`src/rtl/iface_route_ctrl_if.sv`:
```
// FIFO-side and destination-side signals of the input-FIFO route sequencer.
// The sequencer side uses master; the FIFO/scratch-pad side uses slave.
interface iface_route_ctrl_if #(
    parameter int FIFO_WIDTH = 64
);
    logic                  fifo_empty;
    logic [FIFO_WIDTH-1:0] fifo_dout;
    logic                  fifo_rd_en;
    logic [2:0]            dst_full;
    logic [1:0]            demux_sel;
    logic [2:0]            dst_wr_en;

    modport master (
        input  fifo_empty, fifo_dout, dst_full,
        output fifo_rd_en, demux_sel, dst_wr_en
    );

    modport slave (
        output fifo_empty, fifo_dout, dst_full,
        input  fifo_rd_en, demux_sel, dst_wr_en
    );
endinterface

```
`src/rtl/iface_route_ctrl.sv`:
```
// Pops header-framed packets from an FWFT FIFO and steers the payload to the
// filter / ifmap / psum scratch-pad write paths through the 3-way demux.
module iface_route_ctrl #(
    parameter int FIFO_WIDTH = 64,
    parameter int LEN_W      = 14
) (
    input  logic                 clk,
    input  logic                 rst_n,
    input  logic                 enable,
    input  logic                 clr_err,
    iface_route_ctrl_if.master   bus,
    output logic                 busy,
    output logic                 pkt_done,
    output logic                 err,
    output logic [15:0]          words_sent
);
    typedef enum logic [1:0] {IDLE, PAYLOAD, DRAIN} state_t;

    // Demux code that selects each destination write-enable bit.
    localparam logic [1:0] DEST_CODE [3] = '{2'b00, 2'b10, 2'b01};

    state_t                  state_reg, state_next;
    logic [1:0]              sel_reg, sel_next;
    logic [LEN_W-1:0]        remaining_reg, remaining_next;
    logic                    done_reg, done_next;
    logic                    err_reg;
    logic [15:0]             words_reg;

    logic [FIFO_WIDTH-1:0]   head;
    logic [1:0]              hdr_code;
    logic [LEN_W-1:0]        hdr_len;
    logic                    unused_hdr_bits;
    logic [2:0]              dest_onehot;
    logic                    pop, err_set, count_inc;
    logic [2:0]              wr_en;

    assign head            = bus.fifo_dout;
    assign hdr_code        = head[1:0];
    assign hdr_len         = head[LEN_W+1:2];
    assign unused_hdr_bits = ^head[FIFO_WIDTH-1:LEN_W+2];

    genvar gi;
    generate
        for (gi = 0; gi < 3; gi++) begin : g_dest
            assign dest_onehot[gi] = (sel_reg == DEST_CODE[gi]);
        end
    endgenerate

    always_comb begin
        state_next     = state_reg;
        sel_next       = sel_reg;
        remaining_next = remaining_reg;
        done_next      = 1'b0;
        err_set        = 1'b0;
        count_inc      = 1'b0;
        pop            = 1'b0;
        wr_en          = 3'b000;
        case (state_reg)
            IDLE: begin
                if (enable && !bus.fifo_empty) begin
                    pop            = 1'b1;
                    sel_next       = hdr_code;
                    remaining_next = hdr_len;
                    if (hdr_code == 2'b11) begin
                        err_set = 1'b1;
                        if (hdr_len != '0)
                            state_next = DRAIN;
                    end else if (hdr_len == '0) begin
                        done_next = 1'b1;
                    end else begin
                        state_next = PAYLOAD;
                    end
                end
            end
            PAYLOAD: begin
                if (!bus.fifo_empty && ((dest_onehot & bus.dst_full) == 3'b000)) begin
                    pop            = 1'b1;
                    wr_en          = dest_onehot;
                    count_inc      = 1'b1;
                    remaining_next = remaining_reg - LEN_W'(1);
                    if (remaining_reg == LEN_W'(1)) begin
                        state_next = IDLE;
                        done_next  = 1'b1;
                    end
                end
            end
            DRAIN: begin
                if (!bus.fifo_empty) begin
                    pop            = 1'b1;
                    remaining_next = remaining_reg - LEN_W'(1);
                    if (remaining_reg == LEN_W'(1))
                        state_next = IDLE;
                end
            end
            default: state_next = IDLE;
        endcase
    end

    always_ff @(posedge clk) begin
        if (!rst_n) begin
            state_reg     <= IDLE;
            sel_reg       <= 2'b00;
            remaining_reg <= '0;
            done_reg      <= 1'b0;
            err_reg       <= 1'b0;
            words_reg     <= 16'd0;
        end else begin
            state_reg     <= state_next;
            sel_reg       <= sel_next;
            remaining_reg <= remaining_next;
            done_reg      <= done_next;
            if (err_set)
                err_reg <= 1'b1;
            else if (clr_err)
                err_reg <= 1'b0;
            if (count_inc && (words_reg != 16'hFFFF))
                words_reg <= words_reg + 16'd1;
        end
    end

    // Strobes are held off while reset is asserted, independent of state.
    assign bus.fifo_rd_en = rst_n & pop;
    assign bus.dst_wr_en  = rst_n ? wr_en : 3'b000;
    assign bus.demux_sel  = sel_reg;
    assign busy           = (state_reg != IDLE);
    assign pkt_done       = done_reg;
    assign err            = err_reg;
    assign words_sent     = words_reg;
endmodule

```
`src/flat_wrapper.sv`:
```
// flat-port wrapper written by rule: the top's interface ports become plain ports
module iface_route_ctrl_flat 
#(
    parameter int FIFO_WIDTH = 64,
    parameter int LEN_W      = 14
)
  (clk, rst_n, enable, clr_err, busy, pkt_done, err, words_sent, bus_fifo_empty, bus_fifo_dout, bus_dst_full, bus_fifo_rd_en, bus_demux_sel, bus_dst_wr_en);
  iface_route_ctrl_if #(.FIFO_WIDTH(FIFO_WIDTH)) bus_i ();
  input  logic clk;
  input  logic rst_n;
  input  logic enable;
  input  logic clr_err;
  output logic busy;
  output logic pkt_done;
  output logic err;
  output logic [15:0] words_sent;
  input wire logic [$bits(bus_i.fifo_empty)-1:0] bus_fifo_empty;
  input wire logic [$bits(bus_i.fifo_dout)-1:0] bus_fifo_dout;
  input wire logic [$bits(bus_i.dst_full)-1:0] bus_dst_full;
  output wire logic [$bits(bus_i.fifo_rd_en)-1:0] bus_fifo_rd_en;
  output wire logic [$bits(bus_i.demux_sel)-1:0] bus_demux_sel;
  output wire logic [$bits(bus_i.dst_wr_en)-1:0] bus_dst_wr_en;
  assign bus_i.fifo_empty = bus_fifo_empty;
  assign bus_i.fifo_dout = bus_fifo_dout;
  assign bus_i.dst_full = bus_dst_full;
  assign bus_fifo_rd_en = bus_i.fifo_rd_en;
  assign bus_demux_sel = bus_i.demux_sel;
  assign bus_dst_wr_en = bus_i.dst_wr_en;
  iface_route_ctrl #(.FIFO_WIDTH(FIFO_WIDTH), .LEN_W(LEN_W)) u_core (.clk(clk), .rst_n(rst_n), .enable(enable), .clr_err(clr_err), .bus(bus_i), .busy(busy), .pkt_done(pkt_done), .err(err), .words_sent(words_sent));
endmodule
```
`config.mk`:
```
export PLATFORM = asap7
export DESIGN_NAME = iface_route_ctrl_flat
export DESIGN_NICKNAME = d
export VERILOG_FILES = /design/src/rtl/iface_route_ctrl_if.sv /design/src/rtl/iface_route_ctrl.sv /design/src/flat_wrapper.sv
export SDC_FILE = /design/constraint.sdc
export NUM_CORES = 1
export LEC_CHECK = 0
export ABC_AREA = 1
export ABC_CLOCK_PERIOD_IN_PS = 290
export BUFFER_PORTS_ARGS = -buffer_cell BUFx2_ASAP7_75t_R
export CORE_MARGIN = 1
export CORE_UTILIZATION = 35
export CORNER = TC
export DETAILED_ROUTE_END_ITERATION = 10
export GPL_TIMING_DRIVEN = 0
export PLACE_DENSITY = 0.62
export SYNTH_ARGS = -nofsm -noshare
export SYNTH_HDL_FRONTEND = slang
export SYNTH_SLANG_ARGS = --single-unit
```
`constraint.sdc`:
```
# times in ps, capacitances in fF
create_clock -name clk -period 290 [get_ports clk]
set_clock_uncertainty 5 [all_clocks]
set_input_delay 29 -clock clk [delete_from_list [all_inputs] [get_ports clk]]
set_output_delay 29 -clock clk [all_outputs]
set_load 1 [all_outputs]
```
# == Word-level counts from Yosys, hierarchy flattened ==
# Cells that the tools add are included.
# totals
register_bits,36
out_inout_bits,25
word_cells,68
# op_classes
addsub,2
eq_ne,12
n_mux,31
bitwise,2
n_reduce_logical,15
# ops
op,n
$mux 14,3
$pmux 14 s3,1
$add 16x1->16 const B,1
$ne 16x16->1 const B,1
$eq 14x1->1 const B,1
$logic_not 14->1,1
$mux 1,14
$mux 2,7
$reduce_bool 14->1,1
$sub 14x1->14 const B,1
$mux 3,3
$eq 2x2->1 const B,3
$pmux 2 s3,1
$reduce_and 5->1,1
$eq 2x1->1 const B,2
$logic_not 2->1,2
$ne 2x1->1 const B,2
$reduce_and 4->1,1
$reduce_bool 2->1,2
$and 3x3->3,1
$logic_and 1x1->1,3
$logic_not 3->1,1
$ne 3x2->1 const B,1
$ne 3x3->1 const B,1
7 further kinds,7

# == Logic depth before layout (Yosys ltp) ==
# depth
word_depth,7
depth_mapped,10
mapped_depth_nobuf,8

# == Worst setup path before layout ==
# No wires, ideal clock.
# synth_path
path_kind,flip-flop to flip-flop
from,register u_core.state_reg[1]
to,register u_core.words_reg[8] (netlist: u_core.words_sent[8])
setup_ps,21.5
arrival_ps,246.2
required_ps,263.5
path_slack_ps,17.3
stages_incl_launch_ff,9
cell_sequence,DFFHQNx1 -> INVx1 -> NOR2x2 -> NAND3x1 -> NOR2x2 -> INVx2 -> BUFx6f -> NAND2x1 -> AOI21x1
# synth_between
elab_chain_len,3
# synth_rtl
element,line,text
start: declaration,iface_route_ctrl.sv:22,"state_t state_reg, state_next;"
start signal: assignment,iface_route_ctrl.sv:108,state_reg <= state_next;
$eq 2x1->1,iface_route_ctrl.sv:58,case (state_reg)
$mux 1,iface_route_ctrl.sv:58,
$logic_and 1x1->1,iface_route_ctrl.sv:116,if (count_inc && (words_reg != 16'hFFFF))
end signal: assignment,iface_route_ctrl.sv:117,words_reg <= words_reg + 16'd1;
end: declaration,iface_route_ctrl.sv:27,logic [15:0] words_reg;
# No other way between the ends.
# A chain may end at the register's enable or synchronous reset.

# == Worst setup path in the final report ==
# layout_path
from,register u_core.sel_reg[1] (netlist: u_core.bus.demux_sel[1])
to,output bus_dst_wr_en[2]
# layout_between
elab_chain_len,7
word_cells_on_any_way,9
cone_classes,eq/ne (2); mux (3); bitwise (1); reduce/logical (3)
# layout_rtl
element,line,text
start: declaration,iface_route_ctrl.sv:23,"logic [1:0] sel_reg, sel_next;"
start signal: assignment,iface_route_ctrl.sv:109,sel_reg <= sel_next;
$eq 2x2->1 (tied with other cells),iface_route_ctrl.sv:45,assign dest_onehot[gi] = (sel_reg == DEST_CODE[gi]);
$and 3x3->3,iface_route_ctrl.sv:76,if (!bus.fifo_empty && ((dest_onehot & bus.dst_full) == 3'b000)) begin
$logic_not 3->1,iface_route_ctrl.sv:76,
$logic_and 1x1->1,iface_route_ctrl.sv:76,
$mux 3 *,iface_route_ctrl.sv:76,
$mux 3 *,iface_route_ctrl.sv:58,
$mux 3 *,iface_route_ctrl.sv:123,assign bus.dst_wr_en = rst_n ? wr_en : 3'b000;
end: declaration,flat_wrapper.sv:22,output wire logic [$bits(bus_i.dst_wr_en)-1:0] bus_dst_wr_en;
# Mark *: on every way between the ends. The rest lies on a longest branch, timed or not.

==> results.yml <==
timing:
  final.period_utilization_pct: 101.7
  slew_violations: 0
  slew_headroom_pct: 78.28
  timing.hold.ws_ps: 4.544
  fin_crit_ps: 294.8
  hold_viol: 0
  worst_slew_pin_slew_ps: 69.50
  finalSetupViolations: 4
  setup_ws_ps: -4.850
  rsz0062_at_grt: "yes"
  max_freq_mhz: 3392
drt:
  drc_errors: 0
  dr.pass1.iters: 3
  num_vias: 2895
  drtIter0Drc: 52
  wl_per_cell_um: 1.532
  drt.antenna.violating_nets: 0
  viasPerCell: 5.920
  totalWireLength_um: 749
global_route:
  grt_overflow: 0
  grt_pass1_vias: 2805
  gr-usage-all-layers_pct: 5.812
  grt_max_degree: 13
  grt_pass1_wl_mm: 1.243
synth:
  synth_seq_area_share_pct: 26.22
  synth_cell_types: 29
  synth_cells: 342
  yosys_warnings: 1
  syn_area_um2: 40.04
  synth.avg_cell_area_um2: 0.1171
  synthesis.nets: 414
  ys_seq_elements: 36
hold_path:
  hold_path.class: "in2reg"
  hold_depth: 5
  hold_end: "u_core.remaining_reg[7]$_SDFFE_PN0P_"
  hold_path_startpoint: "bus_fifo_dout[9]"
power:
  internal_power_mw: 0.3308
  total_power_mw: 0.5275
  power_frac_seq_pct: 34.3
  power.leakage_nw: 42.24
  swShare_pct: 37.28
  combPwrFrac_pct: 40.0
  switchingPower_mw: 0.1966
  peakVddDrop_mv: 4.033
  p_per_area_nw_per_um2: 10870
  power.share.clock_pct: 25.7
placed_design:
  gp_congestion: 0.5444
  numPlacedInstances: 468
  hpwl_um: 589.4
  port_buffers: 48
cts:
  clock_latency_ps: 56
  htreeDepth: 2
  cts.clk_slew.worst_paths_ps: 24
  numCtsBuffers: 5
  cts_root_buf: "BUFx4"
  clock_sinks: 36
  cts_tree: "built"
  cts.path.max_buffers: 2
layout:
  drive_gt1_share_pct: 31.39
  layout.nets: 482
  fin_cells: 489
  largest_reg_flops: 16
  antenna_cells: 0
  final_cell_mix: "NAND2x1, BUFx2, NOR2x1, INVx1, DFFHQNx1"
  syn_to_final_growth_pct: 21.19
  fillers: 619
  layout_commonest_cell: "NAND2x1"
die:
  initial_core_util_pct: 35.74
  io_pins: 97
  fp.dieH_um: 12.70
  num_rows: 39
  die_w_um: 12.70
  dieArea_um2: 161.2
  core_um2: 112.0
worst_setup_path:
  end_kind: "primary output"
  cp_max_fo: 7
  slowest_delay_ps: 56
  r2r_end: "u_core.remaining_reg[5]$_SDFFE_PN0P_"
  startpoint_type: "flop"
  cp.required_ps: 256
  worst_ep_arrival_time_ps: 261
  ff2ff_path_depth: 9
  slowest_stage: "DFFHQNx1"
  cp_common_cell: "NOR2x1"
  crit-reg2reg-launch: "u_core.state_reg[1]$_SDFFE_PN0P_"
  setup.worst_path.class: "reg2out"
  rrSetupSlack_ps: 15
  crit_chain: "BUFx6f > AND3x1 > NOR2x1 > NAND3x2 > NOR2x1 > AND2x2 > BUFx3"
outcome:
  status: "finished, violations left"
  violations: "setup timing"
run:
  cap_viol_max_count: 0
-- power groups by stage --
stage	Sequential, mW	Combinational (mW)	Clock (mW)
final	0.181	0.211	0.136
after floorplan	0.185	0.173	0
after detailed placement	0.187	0.200	0
after CTS	0.180	0.210	0.137
after global routing	0.182	0.223	0.142
after global placement	0.187	0.200	0
-- how the worst max path moves through the flow --
| stage | startpoint | to | slack (ps) | cells after the start |
|---|---|---|---|---|
| after floorplan | u_core.state_reg[1]$_SDFFE_PN0P_ | u_core.words_sent[8]$_SDFFE_PN0P_ | 17 | 8 |
| after global placement | u_core.state_reg[1]$_SDFFE_PN0P_ | u_core.words_sent[13]$_SDFFE_PN0P_ | -7 | 8 |
| after detailed placement | u_core.state_reg[1]$_SDFFE_PN0P_ | u_core.words_sent[13]$_SDFFE_PN0P_ | -6 | 8 |
| after CTS | u_core.bus.demux_sel[1]$_SDFFE_PN0P_ | bus_dst_wr_en[2] | -10 | 7 |
| after global routing | u_core.bus.demux_sel[1]$_SDFFE_PN0P_ | bus_dst_wr_en[2] | -17 | 7 |
| final | u_core.bus.demux_sel[1]$_SDFFE_PN0P_ | bus_dst_wr_en[2] | -5 | 7 |
-- stage by stage --
step	cell area, um2	utilization, %	setup slack [ps]	TNS, ps
floorplan	40.04	-	17.30	0
global placement	45.81	40.90	-7.139	-77.83
detailed placement	45.81	40.90	-5.824	-62.91
CTS	48.36	43.17	-9.689	-25.08
global route	48.52	43.32	-17.00	-54.27
finish	48.52	43.32	-4.850	-10.96
-- critical path, delay by kind of cell (launching register included) --
family                 cells  cell delay, ps
buffers and inverters      2              41
flip-flops                 1              56
AND/OR/NAND/NOR            5             107
-- layer usage --
layer / vias up / part of all wire (%) / wire [um] / GRT usage [%]
M1: 1221 / - / - / -
M2: 1540 / 44 / 326 / 13.97
M5: 2 / 3.3 / 25 / 1.597
M4: 31 / 6.5 / 49 / 1.669
M6: 0 / 0 / 0 / 0
M7: - / 0 / 0 / 0
M3: 101 / 47 / 349 / 11.10
-- synth_stat cells, drive strengths merged --
cell / instances / area share (%)
NAND2: 57 / 12
NOR2: 55 / 13
INV: 47 / 5.5
DFFHQN: 36 / 26
AOI21: 32 / 9.3
OAI21: 26 / 7.6
AND2: 13 / 2.8
AO21: 13 / 2.8
XOR2: 12 / 4.8
BUF: 11 / 2.7
NAND3: 11 / 4.7
AND3: 9 / 2.0
OA21: 4 / 1.0
NOR3: 3 / 1.2
OAI22: 3 / 1.1
AND4: 2 / 0.51
OA211: 2 / 0.58
OR3: 2 / 0.44
AO22: 1 / 0.33
AO31: 1 / 0.58
AOI22: 1 / 0.36
OR2: 1 / 0.22
-- cell type report --
type                    instances  area, um2  area share (%)
flip-flops and latches         36      10.51           21.66
well taps                      78      2.274           4.688
clock buffers                   7      1.152           2.374
plain buffers                  11      1.123           2.314
clock inverters                 1    0.07290          0.1502
repair buffers                 61      4.636           9.555
inverters                      47      2.231           4.597
multi-input cells             248      26.52           54.66
-- cell families after synthesis --
| kind of cell | Yosys count | synth area share [%] |
|---|---|---|
| DFF | 36 | 26.22 |
| AOI/OAI and AO/OA | 83 | 23.71 |
| xor gates and xnor gates | 12 | 4.807 |
| buffers and inverters | 58 | 8.157 |
| and+or+nand+nor | 153 | 37.11 |
-- what timing repair did --
item | in CTS | in global routing
endpoints found under the setup margin | 19 | 14
pin swaps | 7 | 4
hold buffers | 4 | 0
resized for setup | 6 | 6
setup buffers | 9 | 0
hold endpoints to repair | 4 | 0
No activity file was read; power rests on OpenSTA's default activity.
